**config.mk**
```make
export PLATFORM = ihp-sg13g2
export DESIGN_NAME = id_ex_stage_reg
export DESIGN_NICKNAME = d
export VERILOG_FILES = /design/src/rtl/id_ex_stage_reg.sv
export SDC_FILE = /design/constraint.sdc
export NUM_CORES = 1
export LEC_CHECK = 0
export BUFFER_PORTS_ARGS = -buffer_cell sg13g2_buf_4
export CELL_PAD_IN_SITES_DETAIL_PLACEMENT = 1
export CELL_PAD_IN_SITES_GLOBAL_PLACEMENT = 1
export CORE_MARGIN = 20
export CORE_UTILIZATION = 45
export CTS_CLUSTER_SIZE = 8
export DETAILED_ROUTE_END_ITERATION = 7
export HOLD_SLACK_MARGIN = 0.1
export PLACE_DENSITY_LB_ADDON = 0.1
export SYNTH_ARGS = -nofsm -noshare
export SYNTH_HDL_FRONTEND = slang
export SYNTH_SLANG_ARGS = --single-unit
```
**constraint.sdc**
```tcl
create_clock -name clk_i -period 2.7 [get_ports clk_i]
set_clock_uncertainty 0.15 [all_clocks]
set_input_delay 0.27 -clock clk_i [delete_from_list [all_inputs] [get_ports clk_i]]
set_output_delay 0.27 -clock clk_i [all_outputs]
set_load 0.1 [all_outputs]
```
**src/rtl/id_ex_stage_reg.sv**
```systemverilog
// ID/EX pipeline register with load-use hazard detection.
// Holds the decoded instruction for EX and inserts one bubble when the ID
// instruction reads the destination of a load that is currently in EX.
// Flush kills the ID instruction, and hold freezes the stage. Two saturating
// counters record bubbles inserted and valid instructions flushed.
module id_ex_stage_reg #(
  parameter int XLEN   = 32,
  parameter int CTRL_W = 8,
  parameter int CNT_W  = 16
) (
  input  logic              clk_i,
  input  logic              rst_i,
  input  logic              id_valid_i,
  input  logic [XLEN-1:0]   id_pc_i,
  input  logic [4:0]        id_rs1_i,
  input  logic [4:0]        id_rs2_i,
  input  logic              id_uses_rs1_en,
  input  logic              id_uses_rs2_en,
  input  logic [4:0]        id_rd_i,
  input  logic [XLEN-1:0]   id_rs1_data_i,
  input  logic [XLEN-1:0]   id_rs2_data_i,
  input  logic [XLEN-1:0]   id_imm_i,
  input  logic              id_reg_write_en,
  input  logic              id_mem_read_en,
  input  logic              id_mem_write_en,
  input  logic [CTRL_W-1:0] id_ctrl_i,
  input  logic              flush_i,
  input  logic              hold_i,
  output logic              ex_valid_o,
  output logic [XLEN-1:0]   ex_pc_o,
  output logic [4:0]        ex_rs1_o,
  output logic [4:0]        ex_rs2_o,
  output logic [4:0]        ex_rd_o,
  output logic [XLEN-1:0]   ex_rs1_data_o,
  output logic [XLEN-1:0]   ex_rs2_data_o,
  output logic [XLEN-1:0]   ex_imm_o,
  output logic              ex_reg_write_en,
  output logic              ex_mem_read_en,
  output logic              ex_mem_write_en,
  output logic [CTRL_W-1:0] ex_ctrl_o,
  output logic              stall_if_id_o,
  output logic [CNT_W-1:0]  bubble_cnt_o,
  output logic [CNT_W-1:0]  flush_cnt_o
);

  logic              valid_q, valid_d;
  logic [XLEN-1:0]   pc_q, pc_d;
  logic [4:0]        rs1_q, rs1_d;
  logic [4:0]        rs2_q, rs2_d;
  logic [4:0]        rd_q, rd_d;
  logic [XLEN-1:0]   rs1_data_q, rs1_data_d;
  logic [XLEN-1:0]   rs2_data_q, rs2_data_d;
  logic [XLEN-1:0]   imm_q, imm_d;
  logic              reg_write_q, reg_write_d;
  logic              mem_read_q, mem_read_d;
  logic              mem_write_q, mem_write_d;
  logic [CTRL_W-1:0] ctrl_q, ctrl_d;
  logic [CNT_W-1:0]  bubble_cnt_q, bubble_cnt_d;
  logic [CNT_W-1:0]  flush_cnt_q, flush_cnt_d;
  logic              load_use;

  // Saturating increment: an all-ones counter stays put instead of wrapping.
  function automatic logic [CNT_W-1:0] sat_inc(input logic [CNT_W-1:0] v);
    return (&v) ? v : v + CNT_W'(1);
  endfunction

  // Load in EX whose nonzero rd is read by the valid ID instruction.
  always_comb begin
    load_use = valid_q & mem_read_q & reg_write_q & (rd_q != 5'd0) & id_valid_i &
               ((id_uses_rs1_en & (id_rs1_i == rd_q)) |
                (id_uses_rs2_en & (id_rs2_i == rd_q)));
    stall_if_id_o = load_use & ~flush_i & ~hold_i;
  end

  // Next-state selection: hold > flush > load-use bubble > capture.
  always_comb begin
    valid_d      = valid_q;
    pc_d         = pc_q;
    rs1_d        = rs1_q;
    rs2_d        = rs2_q;
    rd_d         = rd_q;
    rs1_data_d   = rs1_data_q;
    rs2_data_d   = rs2_data_q;
    imm_d        = imm_q;
    reg_write_d  = reg_write_q;
    mem_read_d   = mem_read_q;
    mem_write_d  = mem_write_q;
    ctrl_d       = ctrl_q;
    bubble_cnt_d = bubble_cnt_q;
    flush_cnt_d  = flush_cnt_q;
    if (!hold_i) begin
      if (flush_i || load_use) begin
        // Bubble: data fields keep stale values, but nothing downstream may act on them.
        valid_d     = 1'b0;
        reg_write_d = 1'b0;
        mem_read_d  = 1'b0;
        mem_write_d = 1'b0;
        if (flush_i) begin
          if (id_valid_i) flush_cnt_d = sat_inc(flush_cnt_q);
        end else begin
          bubble_cnt_d = sat_inc(bubble_cnt_q);
        end
      end else begin
        valid_d     = id_valid_i;
        pc_d        = id_pc_i;
        rs1_d       = id_rs1_i;
        rs2_d       = id_rs2_i;
        rd_d        = id_rd_i;
        rs1_data_d  = id_rs1_data_i;
        rs2_data_d  = id_rs2_data_i;
        imm_d       = id_imm_i;
        reg_write_d = id_reg_write_en & id_valid_i;
        mem_read_d  = id_mem_read_en & id_valid_i;
        mem_write_d = id_mem_write_en & id_valid_i;
        ctrl_d      = id_ctrl_i;
      end
    end
  end

  // Stage register with synchronous reset clearing every EX field and counter.
  always_ff @(posedge clk_i) begin
    if (rst_i) begin
      valid_q      <= 1'b0;
      pc_q         <= '0;
      rs1_q        <= '0;
      rs2_q        <= '0;
      rd_q         <= '0;
      rs1_data_q   <= '0;
      rs2_data_q   <= '0;
      imm_q        <= '0;
      reg_write_q  <= 1'b0;
      mem_read_q   <= 1'b0;
      mem_write_q  <= 1'b0;
      ctrl_q       <= '0;
      bubble_cnt_q <= '0;
      flush_cnt_q  <= '0;
    end else begin
      valid_q      <= valid_d;
      pc_q         <= pc_d;
      rs1_q        <= rs1_d;
      rs2_q        <= rs2_d;
      rd_q         <= rd_d;
      rs1_data_q   <= rs1_data_d;
      rs2_data_q   <= rs2_data_d;
      imm_q        <= imm_d;
      reg_write_q  <= reg_write_d;
      mem_read_q   <= mem_read_d;
      mem_write_q  <= mem_write_d;
      ctrl_q       <= ctrl_d;
      bubble_cnt_q <= bubble_cnt_d;
      flush_cnt_q  <= flush_cnt_d;
    end
  end

  assign ex_valid_o      = valid_q;
  assign ex_pc_o         = pc_q;
  assign ex_rs1_o        = rs1_q;
  assign ex_rs2_o        = rs2_q;
  assign ex_rd_o         = rd_q;
  assign ex_rs1_data_o   = rs1_data_q;
  assign ex_rs2_data_o   = rs2_data_q;
  assign ex_imm_o        = imm_q;
  assign ex_reg_write_en = reg_write_q;
  assign ex_mem_read_en  = mem_read_q;
  assign ex_mem_write_en = mem_write_q;
  assign ex_ctrl_o       = ctrl_q;
  assign bubble_cnt_o    = bubble_cnt_q;
  assign flush_cnt_o     = flush_cnt_q;

endmodule

```
**ihp-sg13g2_excerpts/config.mk**
```make
# Some lines of ihp-sg13g2/config.mk
# A value set with ?= is a default, which the design's own settings replace.
export DONT_USE_CELLS += \
sg13g2_lgcp_1 \
sg13g2_sighold \
sg13g2_slgcp_1 \
sg13g2_dfrbp_2
export MIN_ROUTING_LAYER    ?= Metal2
export MAX_ROUTING_LAYER    ?= Metal5
```
**ihp-sg13g2_excerpts/tech.lef**
```lef
# Some lines of ihp-sg13g2/lef/sg13g2_tech.lef
LAYER Metal1
  TYPE ROUTING ;
  DIRECTION HORIZONTAL ;
  PITCH 0.42 ;
  WIDTH 0.16 ;
END Metal1
LAYER Metal2
  TYPE ROUTING ;
  DIRECTION VERTICAL ;
  PITCH 0.48 ;
  WIDTH 0.20 ;
END Metal2
LAYER Metal3
  TYPE ROUTING ;
  DIRECTION HORIZONTAL ;
  PITCH 0.42 ;
  WIDTH 0.20 ;
END Metal3
LAYER Metal4
  TYPE ROUTING ;
  DIRECTION VERTICAL ;
  PITCH 0.48 ;
  WIDTH 0.20 ;
END Metal4
LAYER Metal5
  TYPE ROUTING ;
  DIRECTION HORIZONTAL ;
  PITCH 0.42 ;
  WIDTH 0.20 ;
END Metal5
# Some lines of ihp-sg13g2/lef/sg13g2_stdcell.lef
SITE CoreSite
  CLASS CORE ;
  SIZE 0.48 BY 3.78 ;
END CoreSite
```
**ihp-sg13g2_excerpts/setRC.tcl**
```tcl
# Some lines of ihp-sg13g2/setRC.tcl
# Resistance in kohm and capacitance in pF, per um of wire. Final timing uses extracted values instead.
set_layer_rc -layer Metal2 -resistance 2.53519E-03 -capacitance 1.69121E-04
set_layer_rc -layer Metal3 -resistance 1.54329E-03 -capacitance 1.82832E-04
set_layer_rc -layer Metal4 -resistance 6.31424E-04 -capacitance 1.66454E-04
set_layer_rc -layer Metal5 -resistance 6.84051E-04 -capacitance 8.57431E-05
set_wire_rc -signal -resistance 2.07259E-03 -capacitance 1.73072E-04
set_wire_rc -clock -resistance 2.48603E-03 -capacitance 1.44812E-04
```
**ihp-sg13g2_excerpts/cells.lib**
```liberty
/* An excerpt, not the whole library; the values are those that the flow read. It holds, for a
   selection of cell families, the type with the most total area after synthesis (run 1). Some cells
   of the worst setup path after layout (run 1) are included. Some of that path's arcs have their
   delay table, with only the index points near the path's slews and loads. Where several tables fit
   an arc's edges, the slowest sets its delay; tables that set no delay on this path are left out.
   Further tables are examples, with their first few index points only. Other cells, attributes and
   tables are omitted. */
/* ihp-sg13g2/lib/sg13g2_stdcell_typ_1p20V_25C.lib */
library (sg13g2_stdcell_typ_1p20V_25C) {
  delay_model : table_lookup;
  capacitive_load_unit (1,pf);
  leakage_power_unit : "1pW";
  time_unit : "1ns";
  voltage_unit : "1V";
  nom_temperature : 25;
  nom_voltage : 1.2;
  operating_conditions (sg13g2_stdcell_typ_1p20V_25C) {
    process : 1;
    temperature : 25;
    voltage : 1.2;
  }
  lu_table_template (TIMING_DELAY_7x7ds1) {
    variable_1 : input_net_transition;
    variable_2 : total_output_net_capacitance;
  }
  power_lut_template (passive_POWER_7x1ds1) {
    variable_1 : input_transition_time;
  }
  cell (sg13g2_a22oi_1) {
    area : 10.8486;
    cell_leakage_power : 138.865;
    pin (Y) {
      direction : "output";
      function : "!((A1*A2)+(B1*B2))";
      timing () {
        related_pin : "B1";
        timing_sense : negative_unate;
        timing_type : combinational;
        when : "(A1 * !A2)";
        cell_fall (TIMING_DELAY_7x7ds1) {
          index_1 ("0.174, 0.3294");
          index_2 ("0.001, 0.0234, 0.039");
          values ( \
            "0.0807496, 0.201356, 0.269038", \
            "0.101953, 0.253105, 0.329126" \
          );
        }
      }
    }
    pin (A1) {
      direction : "input";
      capacitance : 0.00310361;
    }
    pin (A2) {
      direction : "input";
      capacitance : 0.00309569;
    }
    pin (B1) {
      direction : "input";
      capacitance : 0.00303787;
    }
    pin (B2) {
      direction : "input";
      capacitance : 0.00301539;
    }
  }
  cell (sg13g2_dfrbpq_1) {
    area : 48.9888;
    cell_leakage_power : 510.516;
    pin (Q) {
      direction : "output";
      function : "IQ";
    }
    pin (CLK) {
      direction : "input";
      capacitance : 0.00276968;
      internal_power () {
        rise_power (passive_POWER_7x1ds1) {
          index_1 ("0.0186, 0.0966");
          values ( \
            "0.0110468, 0.0106605" \
          );
        }
      }
    }
    pin (D) {
      direction : "input";
      capacitance : 0.00141962;
    }
    pin (RESET_B) {
      direction : "input";
      capacitance : 0.00508666;
    }
    ff (IQ,IQN) {
      clear : "RESET_B'";
      clocked_on : "CLK";
      next_state : "D";
    }
  }
  cell (sg13g2_dlygate4sd3_1) {
    area : 16.3296;
    pin (X) {
      direction : "output";
      function : "A";
      timing () {
        related_pin : "A";
        timing_sense : positive_unate;
        timing_type : combinational;
        cell_fall (TIMING_DELAY_7x7ds1) {
          index_1 ("0.0186, 0.0966, 0.174");
          index_2 ("0.001, 0.0234, 0.039");
          values ( \
            "0.35893, 0.437052, 0.476526", \
            "0.402075, 0.480173, 0.51913", \
            "0.438218, 0.516379, 0.555918" \
          );
        }
      }
    }
    pin (A) {
      direction : "input";
      capacitance : 0.00150175;
    }
  }
  cell (sg13g2_nand3b_1) {
    area : 12.7008;
    cell_leakage_power : 134.524;
    pin (Y) {
      direction : "output";
      function : "!(!A_N*B*C)";
    }
    pin (A_N) {
      direction : "input";
      capacitance : 0.00222256;
    }
    pin (B) {
      direction : "input";
      capacitance : 0.00297309;
    }
    pin (C) {
      direction : "input";
      capacitance : 0.00298984;
    }
  }
  cell (sg13g2_nor2b_1) {
    area : 9.072;
    cell_leakage_power : 130.258;
    pin (Y) {
      direction : "output";
      function : "!(A+!B_N)";
    }
    pin (A) {
      direction : "input";
      capacitance : 0.00292348;
    }
    pin (B_N) {
      direction : "input";
      capacitance : 0.00226593;
    }
  }
  cell (sg13g2_o21ai_1) {
    area : 9.072;
    pin (Y) {
      direction : "output";
      function : "!((A1+A2)*B1)";
      timing () {
        related_pin : "A2";
        timing_sense : negative_unate;
        timing_type : combinational;
        cell_fall (TIMING_DELAY_7x7ds1) {
          index_1 ("0.174, 0.3294");
          index_2 ("0.001, 0.0234");
          values ( \
            "0.0752713, 0.197652", \
            "0.0903018, 0.244209" \
          );
        }
      }
    }
    pin (A1) {
      direction : "input";
      capacitance : 0.00337155;
    }
    pin (A2) {
      direction : "input";
      capacitance : 0.0033406;
    }
    pin (B1) {
      direction : "input";
      capacitance : 0.00320963;
    }
  }
  cell (sg13g2_xor2_1) {
    area : 14.5152;
    pin (X) {
      direction : "output";
      function : "(A^B)";
      timing () {
        related_pin : "B";
        timing_sense : positive_unate;
        timing_type : combinational;
        when : "!A";
        cell_fall (TIMING_DELAY_7x7ds1) {
          index_1 ("0.0186, 0.0966, 0.174");
          index_2 ("0.001, 0.0234");
          values ( \
            "0.0809645, 0.141876", \
            "0.112178, 0.174534", \
            "0.133433, 0.197358" \
          );
        }
      }
    }
    pin (A) {
      direction : "input";
      capacitance : 0.00574527;
    }
    pin (B) {
      direction : "input";
      capacitance : 0.00513561;
    }
  }
}
```
* Word-level counts from Yosys, hierarchy flattened
Index checks and enable logic that the tools add are counted.
Word-level totals: flip-flop bits (word level) 187, input port bits 161, output and inout port bits 188
Cells by class: add/subtract/negate cells 2, eq/ne operators 2, multiplexer cells 4, bitwise logic cells 18, reduce and logical (&&, ||, !) cells 7
Operators by type and width (count):
- $add 16x1->16 const B | 2
- $reduce_and 16->1 | 2
- $and 1x1->1 | 12
- $eq 5x5->1 | 2
- $not 1->1 | 5
- $reduce_and 5->1 | 1
- $reduce_bool 5->1 | 1
- $mux 1 | 4
- $reduce_and 4->1 | 1
- $reduce_and 2->1 | 1
- $logic_or 1x1->1 | 1
- $or 1x1->1 | 1

* Logic depth before layout (Yosys ltp)
Gate-level depths: netlist (run 1).
depth after elaboration 8, gate-level depth with buffers 8, depth with buffers taken out 5

* Least setup slack after synthesis (run 1)
No wires, ideal clock.
kind register to output, start point register rd_q[3] (netlist: ex_rd_o[3]), end point output stall_if_id_o, arrival time 2.139 ns, required time 2.280 ns, path slack 0.141 ns, cell stages (with the launch flop) 8, path buffers 3, cells stage by stage dfrbpq_1 -> xor2_1 -> nor4_1 -> a22oi_1 -> buf_4 -> buf_8 -> buf_2 -> nor3_1
On the way: word-level cells in the longest chain between the ends 6, elaborated cells between the ends (all ways) 11, classes of those cells 2 x eq/ne; 8 x bitwise; 1 x reduce/logical
Ends and longest elaborated chain:
- from (decl) | RTL line 50 | logic [4:0] rd_q, rd_d;
- from (signal assigned) | RTL line 142 | rd_q <= rd_d;
- $eq 5x5->1, or another cell as far along | RTL line 70 | ((id_uses_rs1_en & (id_rs1_i == rd_q)) |
- $and 1x1->1 (on tied branches) | RTL line 70, 69, 71
- $or 1x1->1 / $and 1x1->1 (equally long branches) | RTL line 70, 69
- $and 1x1->1 (*) | RTL line 69 | load_use = valid_q & mem_read_q & reg_write_q & (rd_q != 5'd0) & id_valid_i &
- $and 1x1->1 (*) (2 in a row) | RTL line 72 | stall_if_id_o = load_use & ~flush_i & ~hold_i;
- to (decl) | RTL line 41 | output logic stall_if_id_o,
Every way passes the cells marked *; elsewhere a longest branch is shown, timed or not.

* Worst setup path in the final report (run 1)
start point input id_rs1_i[1], end point register mem_read_q (netlist: ex_mem_read_en)
On the way: word-level cells in the longest chain between the ends 6
Ends and longest elaborated chain:
- from (decl) | RTL line 15 | input logic [4:0] id_rs1_i,
- $eq 5x5->1 | RTL line 70
- $and 1x1->1 | RTL line 70
- $or 1x1->1 | RTL line 70
- $and 1x1->1 | RTL line 69
- $logic_or 1x1->1 | RTL line 92 | if (flush_i || load_use) begin
- $mux 1 | RTL line 92
- to (signal assigned) | RTL line 147 | mem_read_q <= mem_read_d;
- to (decl) | RTL line 55 | logic mem_read_q, mem_read_d;
Every way passes these cells. A chain may end at the register's enable or synchronous reset.

* Cells and area after synthesis (run 1), for the excerpt's cell types
Cells by type:
- dfrbpq_1 | count 187, area 9160.9 um^2
- nand3b_1 | count 152, area 1930.5 um^2
- a22oi_1 | count 152, area 1649.0 um^2
- nor2b_1 | count 163, area 1478.7 um^2
- xor2_1 | count 12, area 174.2 um^2
- o21ai_1 | count 14, area 127.0 um^2
- other types (27) | count 909, area 7587.8 um^2
- total | count 1589, area 22108.2 um^2

* Cell delays on the worst setup path of the routed design (run 1)
Extracted parasitics: loads include the wires, and delays are computed at the effective capacitance, not at the whole load.
Start of the path: kind input to register, input arrival 0.2700 ns
Arc by arc:
- dlygate4sd3_1 | arc A to X, transitions fall to fall, input wire delay 0.0000 ns, slew at the input 0.0000 ns, output load 0.0109 pF, cell delay 0.3831 ns, output arrival 0.6532 ns
- buf_4 | arc A to X, transitions fall to fall, input wire delay 0.0003 ns, slew at the input 0.0603 ns, output load 0.0134 pF, cell delay 0.0911 ns, output arrival 0.7446 ns
- xor2_1 | arc B to X, transitions fall to fall, input wire delay 0.0002 ns, slew at the input 0.0263 ns, output load 0.0088 pF, cell delay 0.1052 ns, output arrival 0.8500 ns
- nor4_1 | arc B to Y, transitions fall to rise, input wire delay 0.0001 ns, slew at the input 0.0804 ns, output load 0.0132 pF, cell delay 0.2761 ns, output arrival 1.1262 ns
- a22oi_1 | arc B1 to Y, transitions rise to fall, input wire delay 0.0002 ns, slew at the input 0.2712 ns, output load 0.0225 pF, cell delay 0.2276 ns, output arrival 1.3541 ns
- buf_1 | arc A to X, transitions fall to fall, input wire delay 0.0002 ns, slew at the input 0.1821 ns, output load 0.0323 pF, cell delay 0.1846 ns, output arrival 1.5388 ns
- buf_1 | arc A to X, transitions fall to fall, input wire delay 0.0008 ns, slew at the input 0.1068 ns, output load 0.0332 pF, cell delay 0.1667 ns, output arrival 1.7063 ns
- o21ai_1 | arc A1 to Y, transitions fall to rise, input wire delay 0.0002 ns, slew at the input 0.1086 ns, output load 0.0249 pF, cell delay 0.2708 ns, output arrival 1.9774 ns
- o21ai_1 | arc A2 to Y, transitions rise to fall, input wire delay 0.0002 ns, slew at the input 0.2758 ns, output load 0.0074 pF, cell delay 0.1262 ns, output arrival 2.1038 ns
- dlygate4sd3_1 | arc A to X, transitions fall to fall, input wire delay 0.0001 ns, slew at the input 0.0819 ns, output load 0.0038 pF, cell delay 0.4035 ns, output arrival 2.5074 ns
At the end point: arrival time 2.5074 ns, required time 2.8089 ns, path slack 0.3014 ns

==> run_results.csv, run 1 <==
group,metric,value,unit
status,run_status,"finished with violations",
status,violations,"fanout limit",
routing,route.metal3.wl,30700,um
timing,fin_setup_tns,0,ns
min_path,hp-class,"input port to register",
clock_tree,h-tree-depth,5,
global_route,grt_remaining_overflow,0,
timing,worst_pin_slew,0.362,ns
floorplanning,num_rows,57,
critical_path,end_kind,"register",
routing,drt_iter0_drc,1180,
global_route,first_global_vias,15100,
clock_tree,clock_latency,0.38,ns
cells_and_area,num-fill-cells,3175,
cells_and_area,layout.nets,2558,
critical_path,worstReg2RegEnd,"ex_mem_read_en$_SDFFE_PP0N_",
critical_path,crit_fanout,7,
critical_path,cp.depth,10,
routing,dr_wl_metal4,4850,um
routing,viasPerCell,6.15,
floorplanning,num_tap_cells,0,
synth,yosys.area_share.simple,0.377,
critical_path,r2r_slack,0.38,ns
synth,synth.distinct_cells,33,
flow_run,max_cap_violations,0,
min_path,holdPathEnd,"ex_rs1_data_o[25]$_SDFFE_PP0P_",
place,port_buffers,348,
timing,final_max_slew_viol_count,0,
routing,routed.top_layer,"Metal5",
synth,yosysSeqAreaShare,0.414,
clock_tree,cts_made_buffers,49,
timing,finalCritPeriodShare,0.888,
synth,synth_xor_area_frac,0.0112,
timing,finalCriticalPeriod,2.40,ns
critical_path,r2r_cells,8,
cells_and_area,n_antenna_cell,0,
critical_path,critical_path_class,"input port to register",
routing,routed_wl,77900,um
power,max-vdd-ir-drop,4.67,mV
cells_and_area,area_delta_synth_final,49.0,%
floorplanning,die_y,262,um
place,place_hpwl,51700,um
timing,relSlewSlack,0.856,
floorplanning,start_util,0.464,
clock_tree,cts.sinks,187,
synth,netlist_area,22100,sq um
routing,wire_per_inst,32.5,um
synth,yosys_register_bits,187,
place,placedCellCount,2185,
clock_tree,ctsLongestPathBuffers,3,
critical_path,cp.required,2.81,ns
cells_and_area,seq_area,9160,sq um
routing,metal2_length,42300,um
synth,yosysWarnings,1,
min_path,hold_path.startpoint,"id_rs1_data_i[25]",
timing,holdWs,0.134,ns
floorplanning,die_x,262,um
global_route,grt_max_degree,17,
synth,synth_area_per_cell,13.9,sq um
critical_path,critical_path.max_stage_delay,0.40,ns
synth,synth_comb_area_leader,"simple AND/OR/NAND/NOR gates",
clock_tree,cts_setup_buffers,0,
routing,drtPass1Iterations,5,
timing,finalWorstSetupSlack,0.301,ns
routing,drc,0,
critical_path,worstPathCellList,"dlygate4sd3_1, buf_4, xor2_1, nor4_1, a22oi_1, buf_1, buf_1, o21ai_1, o21ai_1, dlygate4sd3_1",
clock_tree,path_clk_slew,0.03,ns
synth,syn_inst,1589,
global_route,antenna_found_initial,0,
critical_path,cp-start-kind,"input port",
timing,clock.fmax,0.417,GHz
floorplanning,core,47700,sq um
critical_path,r2r-start,"ex_rd_o[3]$_SDFFE_PP0P_",
floorplanning,io_pins,349,
synth,ys.flop_type,"dfrbpq_1",
routing,num_vias,14800,
synth,synth_mux_area_frac,0.00985,
timing,finalHoldViolCount,0,
critical_path,critPathSlowestCell,"dlygate4sd3_1",
cells_and_area,multi_input_comb_area,10800,sq um
clock_tree,cts_tree,"done",
routing,antenna_left,0,
place,place.gp.congestion,0.581,
critical_path,cp.arrival,2.51,ns
power,p_leak,904,nW
global_route,grt_pass1_wl,117000,um
timing,finalSetupViolCount,0,
critical_path,cp_top_family,"buffers and inverters",
cells_and_area,layout_commonest_cell,"buf_4",
floorplanning,dieArea,68500,sq um
synth,synth_compound_area_frac,0.0879,
clock_tree,clockRootBuffer,"buf_8",
cells_and_area,drive_above_1_share,0.175,
timing,fanout_violations,1,
min_path,min_path_cells,5,
cells_and_area,final_cell_mix,"buf_4, buf_1, dfrbpq_1, tiehi, inv_1",
critical_path,path_buf_inv,5,
global_route,grt_util_all_layers,0.147,
power,powerDensity,261,nW/um^2
timing,rsz0062_at_grt,"false",
place,pre_cts_ws,0.744,ns
cells_and_area,finalNonFillerCells,2400,
how the worst max path moves through the flow:
| stage | slack (ns) | endpoint | startpoint |
|---|---|---|---|
| finish | 0.30 | ex_mem_read_en$_SDFFE_PP0N_ | id_rs1_i[1] |
| global route | 0.24 | stall_if_id_o | id_rs1_i[1] |
| CTS | 0.39 | stall_if_id_o | id_rs1_i[1] |
| detailed placement | 0.74 | ex_rs2_data_o[4]$_SDFFE_PP0P_ | id_valid_i |
| global placement | 0.81 | ex_imm_o[10]$_SDFFE_PP0P_ | hold_i |
| floorplan | 0.14 | stall_if_id_o | ex_rd_o[3]$_SDFFE_PP0P_ |
final cells by class:
type	instances	area share
Sequential cell	187	0.278
Timing Repair Buffer	724	0.281
Multi-Input combinational cell	1087	0.326
Inverter	161	0.0266
Clock inverter	5	0.000826
Tie cell	187	0.0412
Clock buffer	49	0.0457
per-layer routing:
layer | track usage | vias to the layer above
Metal5 | 0 | -
Metal4 | 0.0117 | 16
Metal3 | 0.201 | 624
Metal2 | 0.397 | 7098
Metal1 | - | 7024
through the flow:
stage,power (mW),instance area [sq um],util
floorplan,5.14,23500,-
global placement,5.64,28800,0.604
detailed placement,5.67,28800,0.604
CTS,8.52,32900,0.691
global route,8.81,32900,0.691
finish,8.59,32900,0.691
logic make-up after synthesis:
logic type,count (synthesis)
and+or+nand+nor,875
buffers and inverters,314
DFF,187
AOI/OAI and AO/OA,183
xor gates and xnor gates,17
muxes,12
other,1
state kept, by name (all words and copies together), names as in the netlist:
register	cells
ex_mem_write_en	1
ex_valid_o	1
flush_cnt_o	16
bubble_cnt_o	16
ex_ctrl_o	8
ex_rs1_o	5
ex_rs2_o	5
ex_rs1_data_o	32
ex_rs2_data_o	32
ex_imm_o	32
ex_mem_read_en	1
ex_reg_write_en	1
ex_rd_o	5
ex_pc_o	32
synthesized netlist by cell type, types with 24 or more instances:
library cell  count  area [sq um]
nand2_1         162          1180
buf_1            92           668
buf_2            49           445
nor2_1           24           174
dfrbpq_1        187          9160
nand3_1         160          1450
nor3_1          162          1470
nand3b_1        152          1930
a22oi_1         152          1650
inv_1           161           876
nor2b_1         163          1480
where the power goes:
part	internal (mW)	switching [mW]	total, mW
Sequential	3.98	0.0946	4.08
Combinational	0.656	1.12	1.78
Clock	1.77	0.972	2.74
worst register-to-register path, delay by kind of cell (launching register included):
| family | cells | stage delay, ns |
|---|---|---|
| AND/OR/NAND/NOR | 1 | 0.28 |
| XOR/XNOR | 1 | 0.12 |
| buffers and inverters | 3 | 0.75 |
| AO/OA/AOI/OAI | 3 | 0.63 |
| flip-flops | 1 | 0.28 |
timing repair:
| action | CTS | global route |
|---|---|---|
| hold endpoints to repair | 156 | 0 |
| resized for setup | 0 | 0 |
| hold buffers | 161 | 0 |
(Power assumes the default switching activity.)
==> run 2: changes to the inputs <==
- MAX_ROUTING_LAYER: default -> Metal4
==> run 2 against run 1 <==
  * Critical path type unchanged
  * First-iteration DRC count decreased by 0.59%
  * Largest power group unchanged
  * The run still ends with fanout limit unresolved
  * Combinational power about the same
  * Largest cell class unchanged
  * Core utilization unchanged
  * Sequential cell count unchanged
  * Die area unchanged
  * Power about the same
  * Fmax decreased by 0.33%
  * Global-route usage increased by 5.7 points
  * Register-to-register slack about the same
  * Design area unchanged
  * Routed wire length about the same
==> run_results.csv, run 2 (same netlist as run 1, synthesis figures left out) <==
group,metric,value,unit
clock_tree,cts_made_buffers,49,
critical_path,end_kind,"register",
global_route,grt_remaining_overflow,0,
critical_path,critical_path.max_stage_delay,0.41,ns
power,p_sw_frac,0.255,
place,place.gp.congestion,0.727,
cells_and_area,layout.nets,2558,
timing,clock.fmax,0.416,GHz
place,placed_area,28800,sq um
power,power_frac_comb,0.207,
critical_path,cp-start-kind,"input port",
timing,finalCriticalPeriod,2.41,ns
global_route,grt_max_degree,17,
floorplanning,dieArea,68500,sq um
status,violations,"fanout limit",
power,p_sw,2.19,mW
critical_path,critical_path_class,"input port to register",
floorplanning,die_y,262,um
status,run_status,"finished with violations",
timing,relSlewSlack,0.857,
critical_path,path_buf_inv,5,
critical_path,crit_fanout,7,
power,power_frac_seq,0.474,
power,powerDensity,261,nW/um^2
power,max-vdd-ir-drop,4.65,mV
floorplanning,core,47700,sq um
global_route,grt_pass1_wl,117000,um
clock_tree,path_clk_slew,0.03,ns
floorplanning,die_x,262,um
routing,metal2_length,42400,um
critical_path,worstPathCellList,"dlygate4sd3_1, buf_4, xor2_1, nor4_1, a22oi_1, buf_1, buf_1, o21ai_1, o21ai_1, dlygate4sd3_1",
flow_run,max_cap_violations,0,
global_route,grt_util_all_layers,0.203,
clock_tree,post_cts_resized,0,
critical_path,cp_top_family,"buffers and inverters",
place,place_hpwl,51700,um
timing,worst_pin_slew,0.360,ns
cells_and_area,num-fill-cells,3175,
routing,drc,0,
timing,holdWs,0.131,ns
timing,finalSetupViolCount,0,
routing,num_vias,14700,
min_path,hp-class,"input port to register",
cells_and_area,layout_commonest_cell,"buf_4",
routing,dr_wl_metal4,4740,um
critical_path,critPathSlowestCell,"dlygate4sd3_1",
power,p_leak,904,nW
cells_and_area,n_antenna_cell,0,
routing,antenna_left,0,
critical_path,cp.required,2.81,ns
floorplanning,num_tap_cells,0,
timing,final_max_slew_viol_count,0,
place,port_buffers,348,
cells_and_area,final_cell_mix,"buf_4, buf_1, dfrbpq_1, tiehi, inv_1",
floorplanning,num_rows,57,
routing,viasPerCell,6.13,
critical_path,cp.arrival,2.52,ns
cells_and_area,final_area,32900,sq um
routing,drt_iter0_drc,1173,
cells_and_area,fin_util,0.691,
routing,route.metal3.wl,30800,um
floorplanning,start_util,0.464,
clock_tree,cts_setup_buffers,0,
timing,finalHoldViolCount,0,
routing,routed_wl,78000,um
power,p_int,6.40,mW
clock_tree,cts_tree,"done",
power,pwr-share-clk,0.318,
routing,wire_per_inst,32.5,um
clock_tree,clock_latency,0.38,ns
global_route,antenna_found_initial,0,
timing,fin_setup_tns,0,ns
clock_tree,clockRootBuffer,"buf_8",
cells_and_area,area_delta_synth_final,49.0,%
clock_tree,h-tree-depth,5,
floorplanning,io_pins,349,
routing,drtPass1Iterations,5,
critical_path,r2r_slack,0.39,ns
timing,rsz0062_at_grt,"false",
clock_tree,cts.sinks,187,
global_route,first_global_vias,15100,
timing,fanout_violations,1,
timing,finalCritPeriodShare,0.891,
cells_and_area,drive_above_1_share,0.175,
clock_tree,ctsLongestPathBuffers,3,
clock_tree,cts_hold_buf,161,
[run 2: path summary, 6_finish.rpt]
| kind | startpoint | end | cells after the start |
|---|---|---|---|
| worst max register to register | ex_rd_o[3]$_SDFFE_PP0P_ | ex_mem_read_en$_SDFFE_PP0N_ | 8 |
| worst min-delay path | id_rs1_data_i[25] | ex_rs1_data_o[25]$_SDFFE_PP0P_ | 5 |
| worst min register to register | flush_cnt_o[13]$_SDFFE_PP0P_ | flush_cnt_o[13]$_SDFFE_PP0P_ | 2 |
| worst max-delay path | id_rs1_i[1] | ex_mem_read_en$_SDFFE_PP0N_ | 10 |
[run 2: power groups by stage]
stage	logic, mW	registers, mW	clock network (mW)
2_1_floorplan	0.441	4.70	0
3_3_place_gp	1.54	4.10	0
3_5_place_dp	1.57	4.10	0
4_1_cts	1.73	4.07	2.72
5_1_grt	1.86	4.09	2.87
6_report	1.78	4.08	2.73
[run 2: stage by stage]
stage                     power [mW]  instances  worst slack [ns]
after floorplan                 5.14       1775             0.141
after global placement          5.64       2185             0.814
after detailed placement        5.67       2185             0.744
after CTS                       8.52       2400             0.386
after global routing            8.81       2400             0.244
final                           8.59       2400             0.294
[run 2: layer usage]
layer	vias to the layer above	track usage	share of wire
Metal3	622	0.200	0.40
Metal5	-	-	0
Metal2	7081	0.399	0.54
Metal4	0	0.0125	0.061
Metal1	7018	-	-
[run 2: cell type report]
cell class | count | area, sq um | share of cell area
Multi-Input combinational cell | 1087 | 10800 | 0.326
Inverter | 161 | 876 | 0.0266
Clock buffer | 49 | 1500 | 0.0457
Tie cell | 187 | 1360 | 0.0412
Timing Repair Buffer | 724 | 9270 | 0.281
Clock inverter | 5 | 27.2 | 0.000826
Sequential cell | 187 | 9160 | 0.278
[run 2: worst reg2reg max path: stages, from the launching register on]
cell	delay (ns)
dfrbpq_1	0.28
xor2_1	0.12
nor4_1	0.28
a22oi_1	0.23
buf_1	0.18
buf_1	0.16
o21ai_1	0.27
o21ai_1	0.13
dlygate4sd3_1	0.41
